[config.mk]
export PLATFORM = ihp-sg13g2
export DESIGN_NAME = stage_memory
export DESIGN_NICKNAME = d
export VERILOG_FILES = /design/src/rtl/stage_memory.sv
export SDC_FILE = /design/constraint.sdc
export NUM_CORES = 1
export LEC_CHECK = 0
export BUFFER_PORTS_ARGS = -buffer_cell sg13g2_buf_2
export CORE_UTILIZATION = 40
export DETAILED_ROUTE_END_ITERATION = 10
export PLACE_DENSITY = 0.66
export SYNTH_ARGS = -nofsm -noshare
export SYNTH_HDL_FRONTEND = slang
export SYNTH_SLANG_ARGS = --single-unit
[constraint.sdc]
create_clock -name clk -period 2.5 [get_ports clk]
set_clock_uncertainty 0.1 [all_clocks]
set_input_delay 0.125 -clock clk [delete_from_list [all_inputs] [get_ports clk]]
set_output_delay 0.125 -clock clk [all_outputs]
set_load 0.03 [all_outputs]
[src/rtl/stage_memory.sv]
// Memory-access pipeline stage: captures execute results, runs one data-bus
// transaction per load/store with an ack timeout. Option: MEM_MISALIGN_TRAP_EN.
module stage_memory #(
   parameter int unsigned ACK_TIMEOUT = 255
) (
   input  logic        clk,
   input  logic        rst_n,
   input  logic        ex_valid,
   input  logic [4:0]  ex_rd,
   input  logic        ex_to_reg,
   input  logic        ex_mem_write,
   input  logic [2:0]  ex_funct3,
   input  logic [31:0] ex_alu_result,
   input  logic [31:0] ex_write_data,
   input  logic        ex_wr_enable,
   output logic        mem_stall,
   output logic        dmem_req,
   output logic        dmem_we,
   output logic [31:0] dmem_addr,
   output logic [31:0] dmem_wdata,
   output logic [3:0]  dmem_be,
   input  logic        dmem_ack,
   input  logic [31:0] dmem_rdata,
   output logic [4:0]  mem_rd,
   output logic        mem_to_reg,
   output logic [31:0] mem_alu_result,
   output logic [31:0] mem_read_data,
   output logic        mem_wr_enable,
   output logic        mem_bus_err,
   output logic        mem_misaligned
);

   localparam int unsigned CW = (ACK_TIMEOUT < 2) ? 1 : $clog2(ACK_TIMEOUT);
   localparam logic [CW-1:0] LAST = CW'(ACK_TIMEOUT - 1);

   typedef enum logic [1:0] {S_IDLE, S_REQ, S_DONE} state_t;

   state_t        state;
   logic [CW-1:0] cnt;
   logic          cap_valid;
   logic [4:0]    cap_rd;
   logic          cap_to_reg;
   logic          cap_mem_write;
   logic [2:0]    cap_funct3;
   logic [31:0]   cap_alu;
   logic          cap_wr_en;

   logic          ex_is_load;
   logic          ex_is_store;
   logic          ex_misal;
   logic [3:0]    st_be;
   logic [31:0]   st_wdata;
   logic [7:0]    ld_b;
   logic [15:0]   ld_h;
   logic [31:0]   ld_data;

   assign ex_is_store = ex_valid & ex_mem_write;
   assign ex_is_load  = ex_valid & ex_to_reg & ~ex_mem_write;

`ifdef MEM_MISALIGN_TRAP_EN
   always_comb begin
      ex_misal = 1'b0;
      if (ex_is_load)
         ex_misal = ((ex_funct3 == 3'b001 || ex_funct3 == 3'b101) && ex_alu_result[0]) ||
                    (ex_funct3 == 3'b010 && ex_alu_result[1:0] != 2'b00);
      else if (ex_is_store)
         ex_misal = (ex_funct3 == 3'b001 && ex_alu_result[0]) ||
                    (ex_funct3 == 3'b010 && ex_alu_result[1:0] != 2'b00);
   end
`else
   assign ex_misal = 1'b0;
`endif

   always_comb begin
      st_be    = '0;
      st_wdata = '0;
      case (ex_funct3)
         3'b000: begin
            st_be    = 4'b0001 << ex_alu_result[1:0];
            st_wdata = {4{ex_write_data[7:0]}};
         end
         3'b001: begin
            st_be    = ex_alu_result[1] ? 4'b1100 : 4'b0011;
            st_wdata = {2{ex_write_data[15:0]}};
         end
         3'b010: begin
            st_be    = 4'b1111;
            st_wdata = ex_write_data;
         end
         default: ;
      endcase
   end

   always_comb begin
      ld_b    = '0;
      ld_data = '0;
      case (cap_alu[1:0])
         2'd0:    ld_b = dmem_rdata[7:0];
         2'd1:    ld_b = dmem_rdata[15:8];
         2'd2:    ld_b = dmem_rdata[23:16];
         default: ld_b = dmem_rdata[31:24];
      endcase
      ld_h = cap_alu[1] ? dmem_rdata[31:16] : dmem_rdata[15:0];
      case (cap_funct3)
         3'b000:  ld_data = {{24{ld_b[7]}}, ld_b};
         3'b001:  ld_data = {{16{ld_h[15]}}, ld_h};
         3'b010:  ld_data = dmem_rdata;
         3'b100:  ld_data = {24'd0, ld_b};
         3'b101:  ld_data = {16'd0, ld_h};
         default: ld_data = '0;
      endcase
   end

   assign mem_stall      = (state == S_REQ);
   assign mem_rd         = cap_rd;
   assign mem_to_reg     = cap_to_reg;
   assign mem_alu_result = cap_alu;

   always_ff @(posedge clk or negedge rst_n) begin
      if (!rst_n) begin
         state          <= S_IDLE;
         cnt            <= '0;
         cap_valid      <= 1'b0;
         cap_rd         <= '0;
         cap_to_reg     <= 1'b0;
         cap_mem_write  <= 1'b0;
         cap_funct3     <= '0;
         cap_alu        <= '0;
         cap_wr_en      <= 1'b0;
         dmem_req       <= 1'b0;
         dmem_we        <= 1'b0;
         dmem_addr      <= '0;
         dmem_wdata     <= '0;
         dmem_be        <= '0;
         mem_read_data  <= '0;
         mem_wr_enable  <= 1'b0;
         mem_bus_err    <= 1'b0;
         mem_misaligned <= 1'b0;
      end else begin
         // strobes are one-cycle unless re-asserted below
         mem_wr_enable  <= 1'b0;
         mem_bus_err    <= 1'b0;
         mem_misaligned <= 1'b0;
         case (state)
            S_REQ: begin
               if (dmem_ack) begin
                  state         <= S_DONE;
                  dmem_req      <= 1'b0;
                  dmem_we       <= 1'b0;
                  dmem_be       <= '0;
                  mem_read_data <= ld_data;
                  mem_wr_enable <= cap_valid & cap_to_reg & ~cap_mem_write & cap_wr_en;
               end else if (cnt == LAST) begin
                  state       <= S_DONE;
                  dmem_req    <= 1'b0;
                  dmem_we     <= 1'b0;
                  dmem_be     <= '0;
                  mem_bus_err <= 1'b1;
               end else begin
                  cnt <= cnt + 1'b1;
               end
            end
            default: begin
               cap_valid     <= ex_valid;
               cap_rd        <= ex_rd;
               cap_to_reg    <= ex_to_reg;
               cap_mem_write <= ex_mem_write;
               cap_funct3    <= ex_funct3;
               cap_alu       <= ex_alu_result;
               cap_wr_en     <= ex_wr_enable;
               if (ex_is_load || ex_is_store) begin
                  if (ex_misal) begin
                     state          <= S_DONE;
                     mem_misaligned <= 1'b1;
                  end else begin
                     state      <= S_REQ;
                     cnt        <= '0;
                     dmem_req   <= 1'b1;
                     dmem_we    <= ex_is_store;
                     dmem_addr  <= {ex_alu_result[31:2], 2'b00};
                     dmem_be    <= ex_is_store ? st_be : 4'b0000;
                     dmem_wdata <= ex_is_store ? st_wdata : 32'd0;
                  end
               end else begin
                  state         <= S_IDLE;
                  mem_wr_enable <= ex_valid & ex_wr_enable;
               end
            end
         endcase
      end
   end

endmodule

[ihp-sg13g2_excerpts/config.mk]
# From ihp-sg13g2/config.mk (excerpt)
# A value set with ?= is a default, which the design's own settings replace.
export DONT_USE_CELLS += \
sg13g2_lgcp_1 \
sg13g2_sighold \
sg13g2_slgcp_1 \
sg13g2_dfrbp_2
export IO_PLACER_V ?= Metal2
export IO_PLACER_H ?= Metal3
export CORE_MARGIN ?= 17.5
export PLACE_DENSITY ?= 0.65
export MIN_ROUTING_LAYER    ?= Metal2
export MAX_ROUTING_LAYER    ?= Metal5
[ihp-sg13g2_excerpts/tech.lef]
# From ihp-sg13g2/lef/sg13g2_tech.lef (excerpt)
LAYER Metal2
  TYPE ROUTING ;
  DIRECTION VERTICAL ;
  PITCH 0.48 ;
  WIDTH 0.20 ;
END Metal2
LAYER Metal3
  TYPE ROUTING ;
  DIRECTION HORIZONTAL ;
  PITCH 0.42 ;
  WIDTH 0.20 ;
END Metal3
LAYER Metal4
  TYPE ROUTING ;
  DIRECTION VERTICAL ;
  PITCH 0.48 ;
  WIDTH 0.20 ;
END Metal4
LAYER Metal5
  TYPE ROUTING ;
  DIRECTION HORIZONTAL ;
  PITCH 0.42 ;
  WIDTH 0.20 ;
END Metal5
# From ihp-sg13g2/lef/sg13g2_stdcell.lef (excerpt)
SITE CoreSite
  CLASS CORE ;
  SIZE 0.48 BY 3.78 ;
END CoreSite
[ihp-sg13g2_excerpts/setRC.tcl]
# From ihp-sg13g2/setRC.tcl (excerpt)
# Resistance in kohm and capacitance in pF, per um of wire. Final timing uses extracted values instead.
set_layer_rc -layer Metal2 -resistance 2.53519E-03 -capacitance 1.69121E-04
set_layer_rc -layer Metal3 -resistance 1.54329E-03 -capacitance 1.82832E-04
set_layer_rc -layer Metal4 -resistance 6.31424E-04 -capacitance 1.66454E-04
set_layer_rc -layer Metal5 -resistance 6.84051E-04 -capacitance 8.57431E-05
set_wire_rc -signal -resistance 2.07259E-03 -capacitance 1.73072E-04
set_wire_rc -clock -resistance 2.48603E-03 -capacitance 1.44812E-04
[ihp-sg13g2_excerpts/cells.lib]
/* Excerpt of the cell library that the flow read, with its values unchanged. Cells: for some kinds
   of gate, the type with the most total area after synthesis (run 1). Some cells of the worst setup
   path after synthesis (run 1) are included. Delay tables are given for some arcs of that path, cut
   to the rows and columns near its slews and loads. Where several tables fit an arc's edges, the
   slowest sets its delay; tables that set no delay on this path are left out. Everything else is
   left out. */
/* ihp-sg13g2/lib/sg13g2_stdcell_typ_1p20V_25C.lib */
library (sg13g2_stdcell_typ_1p20V_25C) {
  delay_model : table_lookup;
  capacitive_load_unit (1,pf);
  leakage_power_unit : "1pW";
  time_unit : "1ns";
  voltage_unit : "1V";
  nom_temperature : 25;
  nom_voltage : 1.2;
  operating_conditions (sg13g2_stdcell_typ_1p20V_25C) {
    process : 1;
    temperature : 25;
    voltage : 1.2;
  }
  lu_table_template (TIMING_DELAY_7x7ds1) {
    variable_1 : input_net_transition;
    variable_2 : total_output_net_capacitance;
  }
  cell (sg13g2_a22oi_1) {
    area : 10.8486;
    cell_leakage_power : 138.865;
    pin (Y) {
      direction : "output";
      function : "!((A1*A2)+(B1*B2))";
      max_capacitance : 0.3;
      timing () {
        related_pin : "A1";
        timing_sense : negative_unate;
        timing_type : combinational;
        when : "(A2 * B1)";
        cell_fall (TIMING_DELAY_7x7ds1) {
          index_1 ("0.0186, 0.0966");
          index_2 ("0.001, 0.0234");
          values ( \
            "0.0444888, 0.13967", \
            "0.0760862, 0.181709" \
          );
        }
      }
    }
    pin (A1) {
      direction : "input";
      capacitance : 0.00310361;
      rise_capacitance : 0.00308057;
      fall_capacitance : 0.00312665;
    }
    pin (A2) {
      direction : "input";
      capacitance : 0.00309569;
      rise_capacitance : 0.00314706;
      fall_capacitance : 0.00304433;
    }
    pin (B1) {
      direction : "input";
      capacitance : 0.00303787;
      rise_capacitance : 0.00317505;
      fall_capacitance : 0.0029007;
    }
    pin (B2) {
      direction : "input";
      capacitance : 0.00301539;
      rise_capacitance : 0.00307879;
      fall_capacitance : 0.002952;
    }
  }
  cell (sg13g2_buf_8) {
    area : 23.5872;
    pin (X) {
      direction : "output";
      function : "A";
      max_capacitance : 2.4;
      timing () {
        related_pin : "A";
        timing_sense : positive_unate;
        timing_type : combinational;
        cell_rise (TIMING_DELAY_7x7ds1) {
          index_1 ("0.174, 0.3294, 0.6408");
          index_2 ("0.001, 0.1872");
          values ( \
            "0.118276, 0.194256", \
            "0.153844, 0.234287", \
            "0.202884, 0.292883" \
          );
        }
      }
    }
    pin (A) {
      direction : "input";
      capacitance : 0.00856578;
      rise_capacitance : 0.00870885;
      fall_capacitance : 0.00842272;
    }
  }
  cell (sg13g2_dfrbpq_1) {
    area : 48.9888;
    cell_leakage_power : 510.516;
    pin (Q) {
      direction : "output";
      function : "IQ";
      max_capacitance : 0.3;
      timing () {
        related_pin : "CLK";
        timing_sense : non_unate;
        timing_type : rising_edge;
        cell_rise (TIMING_DELAY_7x7ds1) {
          index_1 ("0.0186, 0.0966, 0.174");
          index_2 ("0.039, 0.0648");
          values ( \
            "0.264872, 0.336742", \
            "0.303134, 0.374646", \
            "0.328671, 0.400172" \
          );
        }
      }
    }
    pin (CLK) {
      direction : "input";
      capacitance : 0.00276968;
      rise_capacitance : 0.00296935;
      fall_capacitance : 0.00253673;
    }
    pin (D) {
      direction : "input";
      capacitance : 0.00141962;
      rise_capacitance : 0.00140953;
      fall_capacitance : 0.00142972;
    }
    pin (RESET_B) {
      direction : "input";
      capacitance : 0.00508666;
      rise_capacitance : 0.00509659;
      fall_capacitance : 0.00507838;
    }
    ff (IQ,IQN) {
      clear : "RESET_B'";
      clocked_on : "CLK";
      next_state : "D";
    }
  }
  cell (sg13g2_mux2_1) {
    area : 18.144;
    cell_leakage_power : 246.339;
    pin (X) {
      direction : "output";
      function : "(!S*A0)+(S*A1)";
      max_capacitance : 0.3;
    }
    pin (A0) {
      direction : "input";
      capacitance : 0.00278055;
      rise_capacitance : 0.00282301;
      fall_capacitance : 0.00273808;
    }
    pin (A1) {
      direction : "input";
      capacitance : 0.00288461;
      rise_capacitance : 0.0029269;
      fall_capacitance : 0.00284232;
    }
    pin (S) {
      direction : "input";
      capacitance : 0.00505031;
      rise_capacitance : 0.00509659;
      fall_capacitance : 0.00500403;
    }
  }
  cell (sg13g2_mux2_2) {
    area : 19.9584;
    pin (X) {
      direction : "output";
      function : "(!S*A0)+(S*A1)";
      max_capacitance : 0.6;
      timing () {
        related_pin : "S";
        timing_sense : negative_unate;
        timing_type : combinational;
        when : "(A0 * !A1)";
        cell_fall (TIMING_DELAY_7x7ds1) {
          index_1 ("0.0186, 0.0966");
          index_2 ("0.001, 0.0468");
          values ( \
            "0.15996, 0.238554", \
            "0.193317, 0.272163" \
          );
        }
      }
    }
    pin (A0) {
      direction : "input";
      capacitance : 0.00277208;
      rise_capacitance : 0.00281155;
      fall_capacitance : 0.0027326;
    }
    pin (A1) {
      direction : "input";
      capacitance : 0.00287527;
      rise_capacitance : 0.00291488;
      fall_capacitance : 0.00283566;
    }
    pin (S) {
      direction : "input";
      capacitance : 0.00504218;
      rise_capacitance : 0.0050886;
      fall_capacitance : 0.00499575;
    }
  }
  cell (sg13g2_nor3_2) {
    area : 16.3296;
    pin (Y) {
      direction : "output";
      function : "!(A+B+C)";
      max_capacitance : 0.6;
      timing () {
        related_pin : "B";
        timing_sense : negative_unate;
        timing_type : combinational;
        cell_rise (TIMING_DELAY_7x7ds1) {
          index_1 ("0.0186, 0.0966");
          index_2 ("0.001, 0.0468");
          values ( \
            "0.0646975, 0.269395", \
            "0.0892436, 0.298488" \
          );
        }
      }
    }
    pin (A) {
      direction : "input";
      capacitance : 0.00575969;
      rise_capacitance : 0.00569391;
      fall_capacitance : 0.00582547;
    }
    pin (B) {
      direction : "input";
      capacitance : 0.0057518;
      rise_capacitance : 0.00575015;
      fall_capacitance : 0.00575344;
    }
    pin (C) {
      direction : "input";
      capacitance : 0.00557185;
      rise_capacitance : 0.00574315;
      fall_capacitance : 0.00540054;
    }
  }
}
; ---- Yosys cells after proc, flatten, opt, wreduce, memory -nomap -nowiden
; Cells that the tools add are included.
[totals]
output_inout_bits = 144
input_bits = 111
ff_bits = 156
[classes]
muxes = 32
n_eq_ne = 13
shifts = 1
n_addsub = 1
bitwise = 10
reduce_logical = 9
[op_table]
columns = operator, n
row1 = $pmux 32 s5, 1
row2 = $pmux 32 s3, 1
row3 = $mux 32, 1
row4 = $mux 8, 4
row5 = $mux 4, 6
row6 = $pmux 8 s3, 1
row7 = $mux 16, 1
row8 = $mux 1, 13
row9 = $pmux 4 s3, 1
row10 = $add 8x1->8 const B, 1
row11 = $eq 8x8->1 const B, 1
row12 = $and 1x1->1, 7
row13 = $eq 3x1->1 const B, 2
row14 = $eq 3x2->1 const B, 2
row15 = $eq 3x3->1 const B, 2
row16 = $logic_not 3->1, 2
row17 = $mux 2, 3
row18 = $reduce_and 2->1, 3
row19 = $eq 2x1->1 const B, 2
row20 = $ne 2x2->1 const B, 2
row21 = $shl 1x2->4 const A, 1
row22 = $ne 3x1->1 const B, 1
row23 = $not 1->1, 3
row24 = $reduce_and 3->1, 1
row25 = 4 further kinds, 4

; ---- Depth between registers and ports, before layout
; Gate-level depths: netlist (run 1).
[depth]
depth_word = 5
mapped_depth = 8
mapped_depth_nobuf = 6

; ---- Worst setup path before layout (run 1)
; Ideal clock, no wire load.
[synth_timing]
path_type = register to register
startpoint = register cap_alu[1], in the netlist mem_alu_result[1]
endpoint = register mem_read_data[21]
arrival_ps = 1088
synth_period_minus_slack_ps = 1315
required_time_ps = 2273
path_slack_ps = 1185
setup_ps = 127
stages_incl_launch_ff = 8
path_cell_list = dfrbpq_1 buf_16 mux2_2 nor2b_2 nor3_2 nor3_2 buf_8 a22oi_1
[synth_via]
elab_chain_cells = 3
[synth_rtl]
columns = element, line
row1 = "start, declared", 45  ; logic [31:0] cap_alu;
row2 = "start signal, assigned", 169  ; cap_alu <= ex_alu_result;
row3 = $eq 2x2->1 (tied with other cells), 97  ; case (cap_alu[1:0])
row4 = $pmux 8 s3, 97
row5 = $pmux 32 s5 *, 104  ; case (cap_funct3)
row6 = "end signal, assigned", 151  ; mem_read_data <= ld_data;
row7 = "end, declared", 27  ; output logic [31:0] mem_read_data,
; Every way passes the cells marked *; elsewhere a longest branch is shown, timed or not.
; A chain may end at the register's enable or synchronous reset.

; ---- Final worst setup path (run 1)
[layout_timing]
startpoint = register state[1]
endpoint = output mem_stall
[layout_via]
elab_chain_cells = 1
[layout_rtl]
columns = element, line
row1 = "start, declared", 38  ; state_t state;
row2 = "start signal, assigned", 121  ; state <= S_IDLE;
row3 = "start signal, assigned", 147  ; state <= S_DONE;
row4 = "start signal, assigned", 154  ; state <= S_DONE;
row5 = $eq 2x1->1, 114  ; assign mem_stall = (state == S_REQ);
row6 = "end, declared", 16  ; output logic mem_stall,
; No other way between the ends.

; ---- Cells and area after synthesis (run 1), for the excerpt's cell types
[synth_cells_by_type]
columns = lib_cell, n, total_area_um2
row1 = dfrbpq_1, 156, 7642.3
row2 = mux2_1, 79, 1433.4
row3 = a22oi_1, 55, 596.7
row4 = nor3_2, 4, 65.3
row5 = buf_8, 1, 23.6
row6 = mux2_2, 1, 20.0
row7 = other types (26), 339, 2886.7
row8 = total, 635, 12667.9

; ---- Cell delays on the worst setup path before layout (run 1)
; Ideal clock, no wire load.
[synth_path_start]
path_type = register to register
launch_clock_arrival_ns = 0.0000
[synth_path_arcs]
columns = lib_cell, arc, edges, input_transition_ns, load_cap_pF, arc_delay_ns
row1 = dfrbpq_1, CLK to Q, rise to rise, 0.0000, 0.0473, 0.2790
row2 = buf_16, A to X, rise to rise, 0.1990, 0.0364, 0.1311
row3 = mux2_2, S to X, rise to fall, 0.0316, 0.0110, 0.1826
row4 = nor2b_2, A to Y, fall to rise, 0.0483, 0.0058, 0.0533
row5 = nor3_2, B to Y, rise to fall, 0.0471, 0.0168, 0.0567
row6 = nor3_2, B to Y, fall to rise, 0.0516, 0.0273, 0.1936
row7 = buf_8, A to X, rise to rise, 0.2044, 0.0308, 0.1375
row8 = a22oi_1, A1 to Y, rise to fall, 0.0372, 0.0014, 0.0539
[synth_path_end]
arrival_ns = 1.0877
required_time_ns = 2.2729
path_slack_ns = 1.1852

==> results.yml, run 1 <==
flow_run:
  maxCapViolCount: 0
synth:
  syn_avg_cell_area_um2: 20.0
  netlist_area_mm2: 0.0127
  yosysSeqAreaShare_pct: 60.3
  synth_warnings: 1
  synthCells: 635
  yosysUniqueCellTypes: 32
  ys_ff_latch: 156
sta:
  rsz0062_at_grt: "no"
  drv_fanout: 1
  period_minus_slack_ns: 1.84
  fmax_ghz: 0.542
  tns_ns: 0
  holdWs_ns: 0.0337
  maxSlewViolCount: 0
  min_period_over_period_pct: 73.8
  hold_violations: 0
  relSlewSlack_pct: 82.5
  tightest_slew_ns: 0.440
  setup_viol: 0
global_routing:
  antenna_found_initial: 0
  gr-total-overflow: 0
  grt_pass1_vias: 6665
  grt_usage_pct: 9.66
  grt_max_degree: 17
  grt_first_pass_wirelength_mm: 49.5
drt:
  dr_wl_metal4_mm: 1.09
  dr_wl_metal3_mm: 14.7
  dr.pass1.iters: 5
  drcViolationCount: 0
  drtIter0Drc: 363
  wl_per_cell_um: 30.9
  routedLengthmetal2_mm: 17.6
  routed_wirelength_mm: 33.4
  post_drt_via_cell_ratio: 5.96
  ant_nets: 0
  vias: 6439
layout:
  layout_commonest_cell: "buf_2"
  syn_to_final_growth_pct: 45.4
  diodes: 0
  fin_cells: 1081
  drive_above_1_share_pct: 29.0
  nets: 1190
  layout_common_cells: "buf_2 (252), dfrbpq_1 (156), dlygate4sd3_1 (113)"
floorplan:
  die_area_mm2: 0.0454
  rows: 46
  start_util_pct: 41.0
  io_pins: 255
  die_y_um: 213
  die-width_um: 213
  nWellTaps: 0
  core-area_mm2: 0.0309
power:
  p_leak_nw: 955
  vdd_drop_max_mv: 5.31
  swShare_pct: 24.3
  power.share.sequential_pct: 48.2
  p_int_w: 0.00678
  power_density_mw_per_mm2: 487
  p_switching_w: 0.00218
  power_frac_comb_pct: 21.2
  p_clk_share_pct: 30.5
  power.total_w: 0.00897
clocking:
  cts-resized-gates: 0
  cts_buffers: 49
  cts_buffer_depth: 3
  cts_tree: "built"
  cts_root_buf: "buf_8"
  worstSkewPairLatency_ns: 0.37
  htree_levels: 5
  clock_sinks: 156
  cts_setup_buffers: 0
  clk_pin_slew_ns: 0.03
setup_path:
  cp.required_ns: 2.28
  cp-start-kind: "flop"
  criticalPathCategory: "flop to output pin"
  arrival_ns: 1.62
  critPathMaxFanout: 8
  end_kind: "output pin"
status:
  outcome: "complete, but fails checks"
  violations: "max-fanout violations"
placed_design:
  placed_cells: 915
  routabilityCongestion: 0.592
  hpwl_mm: 24.3
  io_buffers: 251
min_path:
  hold_class: "input pin to flop"
[critical path, stage by stage (launching register included)]
cell and delay (ns):
dfrbpq_1 0.16, nand2b_1 0.17, inv_4 0.06, buf_1 0.16, buf_1 0.23, buf_1 0.28, buf_2 0.19
[power by group through the flow]
stage                     clock network, W  logic [W]  registers [W]
after floorplan                          0   0.000610        0.00478
after global placement                   0    0.00176        0.00433
after detailed placement                 0    0.00177        0.00434
after CTS                          0.00275    0.00189        0.00432
after global routing               0.00286    0.00203        0.00437
final                              0.00274    0.00190        0.00433
[worst paths after layout]
kind                                                 start                            end  slack [ns]  cells past startpoint
worst max-delay path                  state[1]$_DFFE_PN0P_                      mem_stall        0.66                      6
worst min-delay path                          ex_funct3[1]     dmem_wdata[10]$_DFFE_PN0P_        0.03                      5
worst max register to register        state[1]$_DFFE_PN0P_      dmem_wdata[8]$_DFFE_PN0P_        0.70                      7
worst min register to register  dmem_wdata[18]$_DFFE_PN0P_     dmem_wdata[18]$_DFFE_PN0P_        0.18                      2
max in group asynchronous                            rst_n  mem_read_data[30]$_DFFE_PN0P_        1.25                      5
min in group asynchronous                            rst_n     dmem_wdata[26]$_DFFE_PN0P_        0.28                      2
[routing by layer]
metal,vias to the layer above,share of wire [%],GRT usage [%]
Metal5,-,0.018,0
Metal4,2,3.3,0.136
Metal3,179,44,15.0
Metal2,3032,53,24.4
Metal1,3226,-,-
[layout make-up]
cell class / count / area (µm²)
Multi-Input combinational cell: 378 / 4280
Timing Repair Buffer: 438 / 4660
Inverter: 53 / 294
Tie cell: 3 / 21.8
Fill cell: 1489 / 12500
Clock buffer: 49 / 1500
Clock inverter: 4 / 21.8
Sequential cell: 156 / 7640
[synthesized netlist by cell type]
cell      instances  area [µm²]
a21oi_1          47         426
a21oi_2           4        58.1
a221oi_1          8         116
a22oi_1          55         597
and2_1            1        9.07
buf_1            21         152
buf_16            1        45.4
buf_2            22         200
buf_4             2        29.0
buf_8             1        23.6
dfrbpq_1        156        7640
inv_1            52         283
inv_4             1        10.9
mux2_1           79        1430
mux2_2            1        20.0
mux4_1            1        38.1
nand2_1          64         464
nand2b_1          6        54.4
nand3_1           9        81.6
nand3b_1          3        38.1
nand4_1           4        43.5
nor2_1           18         131
nor2_2            1        10.9
nor2b_1          20         181
nor2b_2           1        12.7
nor3_1            2        18.1
nor3_2            4        65.3
o21ai_1          46         417
or4_1             1        14.5
tielo             1        7.26
xnor2_1           1        14.5
xor2_1            2        29.0
[stage by stage]
| stage | instance area, µm² | setup WS, ns | utilization, % |
|---|---|---|---|
| finish | 18400 | 0.656 | 59.7 |
| global route | 18400 | 0.510 | 59.7 |
| CTS | 18400 | 0.623 | 59.7 |
| detailed placement | 15100 | 0.949 | 48.7 |
| global placement | 15100 | 0.984 | 48.7 |
| floorplan | 12700 | 1.19 | - |
[kinds of logic (layout without fill, tap and decap cells)]
logic type,Yosys count,count (layout),synth area share [%]
muxes,81,81,11.8
xor gates and xnor gates,3,3,0.344
other,1,3,0.0573
AOI/OAI and AO/OA,160,160,12.7
and+or+nand+nor,134,134,8.88
DFF,156,156,60.3
buffers and inverters,100,544,5.87
[timing repair]
| item | CTS | global route |
|---|---|---|
| endpoints found under the setup margin | 0 | 0 |
| endpoints found under the hold margin | 149 | 0 |
| hold buffers | 113 | 0 |
No activity file was read; power rests on OpenSTA's default activity.
==> run 2, diff against run 1 <==
==> constraint.sdc (replaced) <==
create_clock -name clk -period 1.75 [get_ports clk]
set_clock_uncertainty 0.1 [all_clocks]
set_input_delay 0.0875 -clock clk [delete_from_list [all_inputs] [get_ports clk]]
set_output_delay 0.0875 -clock clk [all_outputs]
set_load 0.03 [all_outputs]
==> run 2 against run 1 <==
Effect of this change:
- largest power group unchanged
- worst setup slack got worse by 0.56 ns
- combinational power is 47% higher
- routed wire length rose by 1.1%
- worst hold slack better by 0.14 ns
- critical endpoint is now mem_read_data[3]$_DFFE_PN0P_
- clock-buffer cell count is the same
- the run still ends with max-fanout violations unresolved
- sequential share of layout area decreased by 0.64 points
- register-to-register slack lost 0.60 ns
==> results.yml, run 2 (synthesis results as in run 1) <==
sta:
  min_period_over_period_pct: 94.4
  relSlewSlack_pct: 86.9
  hold_violations: 0
  holdWs_ns: 0.177
  drv_fanout: 1
  maxSlewViolCount: 0
  fmax_ghz: 0.605
  tightest_slew_ns: 0.329
  setup_viol: 0
  rsz0062_at_grt: "no"
  tns_ns: 0
  period_minus_slack_ns: 1.65
clocking:
  htree_levels: 5
  clk_pin_slew_ns: 0.03
  clock_sinks: 156
  cts_root_buf: "buf_8"
  cts_tree: "built"
  cts_buffer_depth: 3
  cts_buffers: 49
  worstSkewPairLatency_ns: 0.36
floorplan:
  start_util_pct: 41.0
  rows: 46
  nWellTaps: 0
  die-width_um: 213
  core-area_mm2: 0.0309
  io_pins: 255
  die_y_um: 213
  die_area_mm2: 0.0454
global_routing:
  grt_first_pass_wirelength_mm: 50.4
  grt_pass1_vias: 6837
  antenna_found_initial: 0
  grt_usage_pct: 9.79
  grt_max_degree: 17
  gr-total-overflow: 0
layout:
  multi_input_area_mm2: 0.00428
  layout_commonest_cell: "buf_2"
  syn_to_final_growth_pct: 47.7
  nets: 1212
  drive_above_1_share_pct: 29.1
  ff_latch_area_mm2: 0.00764
  fin_cells: 1103
  layout_common_cells: "buf_2 (257), dfrbpq_1 (156), dlygate4sd3_1 (122)"
  fill_cells: 1478
  diodes: 0
drt:
  ant_nets: 0
  dr.pass1.iters: 5
  vias: 6480
  post_drt_via_cell_ratio: 5.87
  routedLengthmetal2_mm: 17.6
  drtIter0Drc: 436
  dr_wl_metal4_mm: 1.24
  routed_wirelength_mm: 33.7
  drcViolationCount: 0
  wl_per_cell_um: 30.6
  dr_wl_metal3_mm: 14.9
setup_path:
  cp.required_ns: 1.89
  critPathMaxFanout: 8
  end_kind: "flop"
  arrival_ns: 1.79
  r2r_setup_slack_ns: 0.1
  worstRegToRegCells: 8
  cp-start-kind: "flop"
  criticalPathCategory: "flop to flop"
min_path:
  hold_class: "input pin to async pin"
flow_run:
  maxCapViolCount: 0
placed_design:
  io_buffers: 251
  placed_cells: 924
  hpwl_mm: 24.4
  routabilityCongestion: 0.598
power:
  vdd_drop_max_mv: 7.95
  power_density_mw_per_mm2: 689
  p_leak_nw: 943
status:
  outcome: "complete, but fails checks"
  violations: "max-fanout violations"
run 2: cell count changes in the layout (fill, tap and decap cells not counted), sizes merged:
cell         delta
buf            +13
dlygate4sd3     +9
run 2: worst max-delay path, cell delays in order (launching register included):
cell and delay (ns):
dfrbpq_1 0.23, buf_2 0.16, buf_2 0.15, mux2_1 0.19, nor2_1 0.07, a21oi_1 0.05
a221oi_1 0.13, dlygate4sd3_1 0.42, a21oi_1 0.05
run 2: layout make-up:
cell class                 count  area share, %
tie                            3          0.116
clock inverter                 4          0.116
clock buffer                  49           8.04
inverter                      53           1.57
timing repair buffer         460           26.4
sequential                   156           40.8
multi-input combinational    378           22.9
run 2: what timing repair did:
| action | 4_1_cts | 5_1_grt |
|---|---|---|
| hold buffers | 122 | 0 |
| gates resized for setup | 0 | 4 |
| setup buffers | 0 | 4 |
| setup endpoints to repair | 0 | 7 |
| endpoints found under the hold margin | 148 | 0 |
run 2: through the flow:
stage               total power [W]  utilization (%)  cell area (µm²)  worst slack (ns)
floorplan                   0.00770                -            12700             0.435
global placement            0.00872             49.0            15100             0.396
detailed placement          0.00874             49.1            15200             0.360
CTS                          0.0129             60.5            18700            0.0757
global route                 0.0133             60.6            18700            0.0246
finish                       0.0129             60.6            18700            0.0982
run 2: report_power, final:
part / internal [W] / switching (W)
sequential: 0.00586 / 0.000307
combinational: 0.00118 / 0.00163
clock: 0.00271 / 0.00120
run 2: final timing paths:
path	start	end
worst min-delay path	rst_n	dmem_wdata[15]$_DFFE_PN0P_
max in group asynchronous	rst_n	dmem_addr[18]$_DFFE_PN0P_
worst min register to register	dmem_wdata[19]$_DFFE_PN0P_	dmem_wdata[19]$_DFFE_PN0P_
min in group clk	ex_rd[2]	mem_rd[2]$_DFFE_PN0N_
worst max-delay path	mem_alu_result[1]$_DFFE_PN0N_	mem_read_data[3]$_DFFE_PN0P_
worst max register to register	mem_alu_result[1]$_DFFE_PN0N_	mem_read_data[3]$_DFFE_PN0P_
run 2: metal layers:
| metal | GRT usage, % | share of wire [%] |
|---|---|---|
| Metal2 | 24.2 | 52 |
| Metal3 | 15.4 | 44 |
| Metal4 | 0.409 | 3.7 |
| Metal5 | 0.0620 | 0.18 |
==> run 3, diff against run 2 <==
--- a/config.mk
+++ b/config.mk
@@ -6,8 +6,10 @@
 export NUM_CORES = 1
 export LEC_CHECK = 0
 export BUFFER_PORTS_ARGS = -buffer_cell sg13g2_buf_2
+export CORE_MARGIN = 20
 export CORE_UTILIZATION = 40
 export DETAILED_ROUTE_END_ITERATION = 10
+export GPL_TIMING_DRIVEN = 0
 export PLACE_DENSITY = 0.66
 export SYNTH_ARGS = -nofsm -noshare
 export SYNTH_HDL_FRONTEND = slang
==> run 3 against run 2 <==
Effect of this change:
- sequential share of layout area down 0.071 points
- design area is 0.17% higher
- total power up 0.52%
- non-clock buffer count increased by 9
- clock power grew 1%
- largest cell class unchanged
- global-route usage rose by 0.23 points
- first-iteration DRC count down 14%
- utilization up 0.11 points
- critical endpoint is now dmem_wdata[30]$_DFFE_PN0P_
- the flow still finishes with violations (max-fanout violations)
- die area up 4.8%
- critical path depth rose by 2
==> results.yml, run 3 (synthesis results as in run 1) <==
layout:
  nets: 1221
  syn_to_final_growth_pct: 47.9
  fill_cells: 1483
  layout_common_cells: "buf_2 (277), dfrbpq_1 (156), dlygate4sd3_1 (110)"
  multi_input_area_mm2: 0.00428
  layout_commonest_cell: "buf_2"
  diodes: 0
  drive_above_1_share_pct: 30.8
  fin_area_mm2: 0.0187
  ff_latch_area_mm2: 0.00764
global_routing:
  grt_pass1_vias: 6885
  grt_first_pass_wirelength_mm: 53.2
  grt_usage_pct: 10.0
  grt_max_degree: 17
  antenna_found_initial: 0
  gr-total-overflow: 0
setup_path:
  criticalPathCategory: "input pin to flop"
  r2r-end: "dmem_wdata[3]$_DFFE_PN0P_"
  end_kind: "flop"
  worst_path_dominant_cell_family: "buffers and inverters"
  crit_chain: "dlygate4sd3_1, buf_2, buf_1, buf_1, buf_1, buf_2, o21ai_1, dlygate4sd3_1, a22oi_1, inv_1"
  path_common_cell: "buf_1"
  cp.buffers_inverters: 8
  r2r_setup_slack_ns: 0.13
  setup.worst_path.start: "ex_funct3[0]"
  cp-start-kind: "input pin"
  cp.required_ns: 1.89
  critPathSlowestCell: "dlygate4sd3_1"
  worstRegToRegCells: 11
  arrival_ns: 1.80
  critPathMaxStageDelay_ns: 0.39
  rr_startpoint: "state[1]$_DFFE_PN0P_"
  critPathMaxFanout: 8
placed_design:
  routabilityCongestion: 0.612
  dp_slack_ns: -0.0623
  hpwl_mm: 26.7
  placed_cell_area_mm2: 0.0154
  io_buffers: 249
sta:
  maxSlewViolCount: 0
  relSlewSlack_pct: 88.6
  fmax_ghz: 0.606
  setup_viol: 0
  setup_ws_ns: 0.0986
  rsz0062_at_grt: "no"
  min_period_over_period_pct: 94.4
  period_minus_slack_ns: 1.65
  hold_violations: 0
  drv_fanout: 1
  tightest_slew_ns: 0.287
floorplan:
  core-area_mm2: 0.0309
  die-width_um: 218
  nWellTaps: 0
  start_util_pct: 41.0
  die_y_um: 218
  io_pins: 255
  rows: 46
  die_area_mm2: 0.0475
power:
  power.share.sequential_pct: 47.5
  power_frac_comb_pct: 22.0
  vdd_drop_max_mv: 6.99
  p_clk_share_pct: 30.5
  power_density_mw_per_mm2: 691
  p_leak_nw: 941
  p_int_w: 0.00975
  p_switching_w: 0.00320
  swShare_pct: 24.7
  power.total_w: 0.0130
drt:
  routedLengthmetal2_mm: 19.0
  drtIter0Drc: 373
  drcViolationCount: 0
  routed_wirelength_mm: 36.5
  vias: 6640
  wl_per_cell_um: 32.8
  post_drt_via_cell_ratio: 5.97
  dr.pass1.iters: 5
  ant_nets: 0
  dr_wl_metal3_mm: 16.4
  dr_wl_metal4_mm: 1.05
status:
  violations: "max-fanout violations"
  outcome: "complete, but fails checks"
clocking:
  clock_sinks: 156
  cts_buffer_depth: 3
  cts_tree: "built"
  cts_buffers: 49
  worstSkewPairLatency_ns: 0.36
  cts_root_buf: "buf_8"
  clk_pin_slew_ns: 0.03
  htree_levels: 5
flow_run:
  maxCapViolCount: 0
min_path:
  hold_class: "input pin to async pin"
## run 3: final cells by class
type / instances / share of cell area, %
clock buffer: 49 / 8.03
clock inverter: 4 / 0.116
tie: 3 / 0.116
inverter: 53 / 1.57
buffer: 47 / 2.40
timing repair buffer: 422 / 24.2
sequential: 156 / 40.8
multi-input combinational: 378 / 22.8
## run 3: power groups by stage
stage	Clock (W)	Sequential [W]	Combinational, W
finish	0.00395	0.00615	0.00285
detailed placement	0	0.00617	0.00267
global placement	0	0.00618	0.00258
CTS	0.00398	0.00614	0.00284
global route	0.00414	0.00621	0.00303
floorplan	0	0.00683	0.000872
## run 3: timing repair
action                                  in CTS  in global routing
endpoints found under the hold margin      146                  0
gates resized for setup                      4                  4
hold buffers                               110                  0
endpoints found under the setup margin       9                 18
setup buffers                                0                  0
## run 3: stage by stage
step	instances	TNS [ns]	utilization, %	hold slack (ns)
finish	1112	0	60.7	0.176
global placement	886	-90.87	48.4	0.172
global route	1112	0	60.7	0.146
detailed placement	949	-0.409	49.9	0.180
CTS	1112	0	60.7	0.151
floorplan	637	0	-	0.0831
## run 3: worst register-to-register path: stages, from the launching register on
cell      delay, ns
dfrbpq_1       0.16
nand2b_1       0.06
buf_4          0.09
buf_2          0.13
nand4_1        0.18
buf_4          0.12
buf_2          0.14
a21oi_2        0.11
buf_2          0.11
buf_2          0.14
a22oi_1        0.10
inv_1          0.05
## run 3: how the worst max path moves through the flow
stage	endpoint	slack, ns	cells after the start
2_1_floorplan	mem_read_data[21]$_DFFE_PN0P_	0.44	7
3_3_place_gp	dmem_addr[12]$_DFFE_PN0P_	-0.66	1
3_5_place_dp	dmem_be[2]$_DFFE_PN0P_	-0.06	11
5_1_grt	dmem_wdata[30]$_DFFE_PN0P_	0.01	10
6_report	dmem_wdata[30]$_DFFE_PN0P_	0.1	10
4_1_cts	mem_stall	0.04	9
## run 3: metal layers
layer   share of wire (%)  GRT usage, %  vias up
Metal1                  -             -     3282
Metal2                 52          24.9     3171
Metal3                 45          15.8      179
Metal4                2.9         0.324        8
Metal5              0.077             0        -
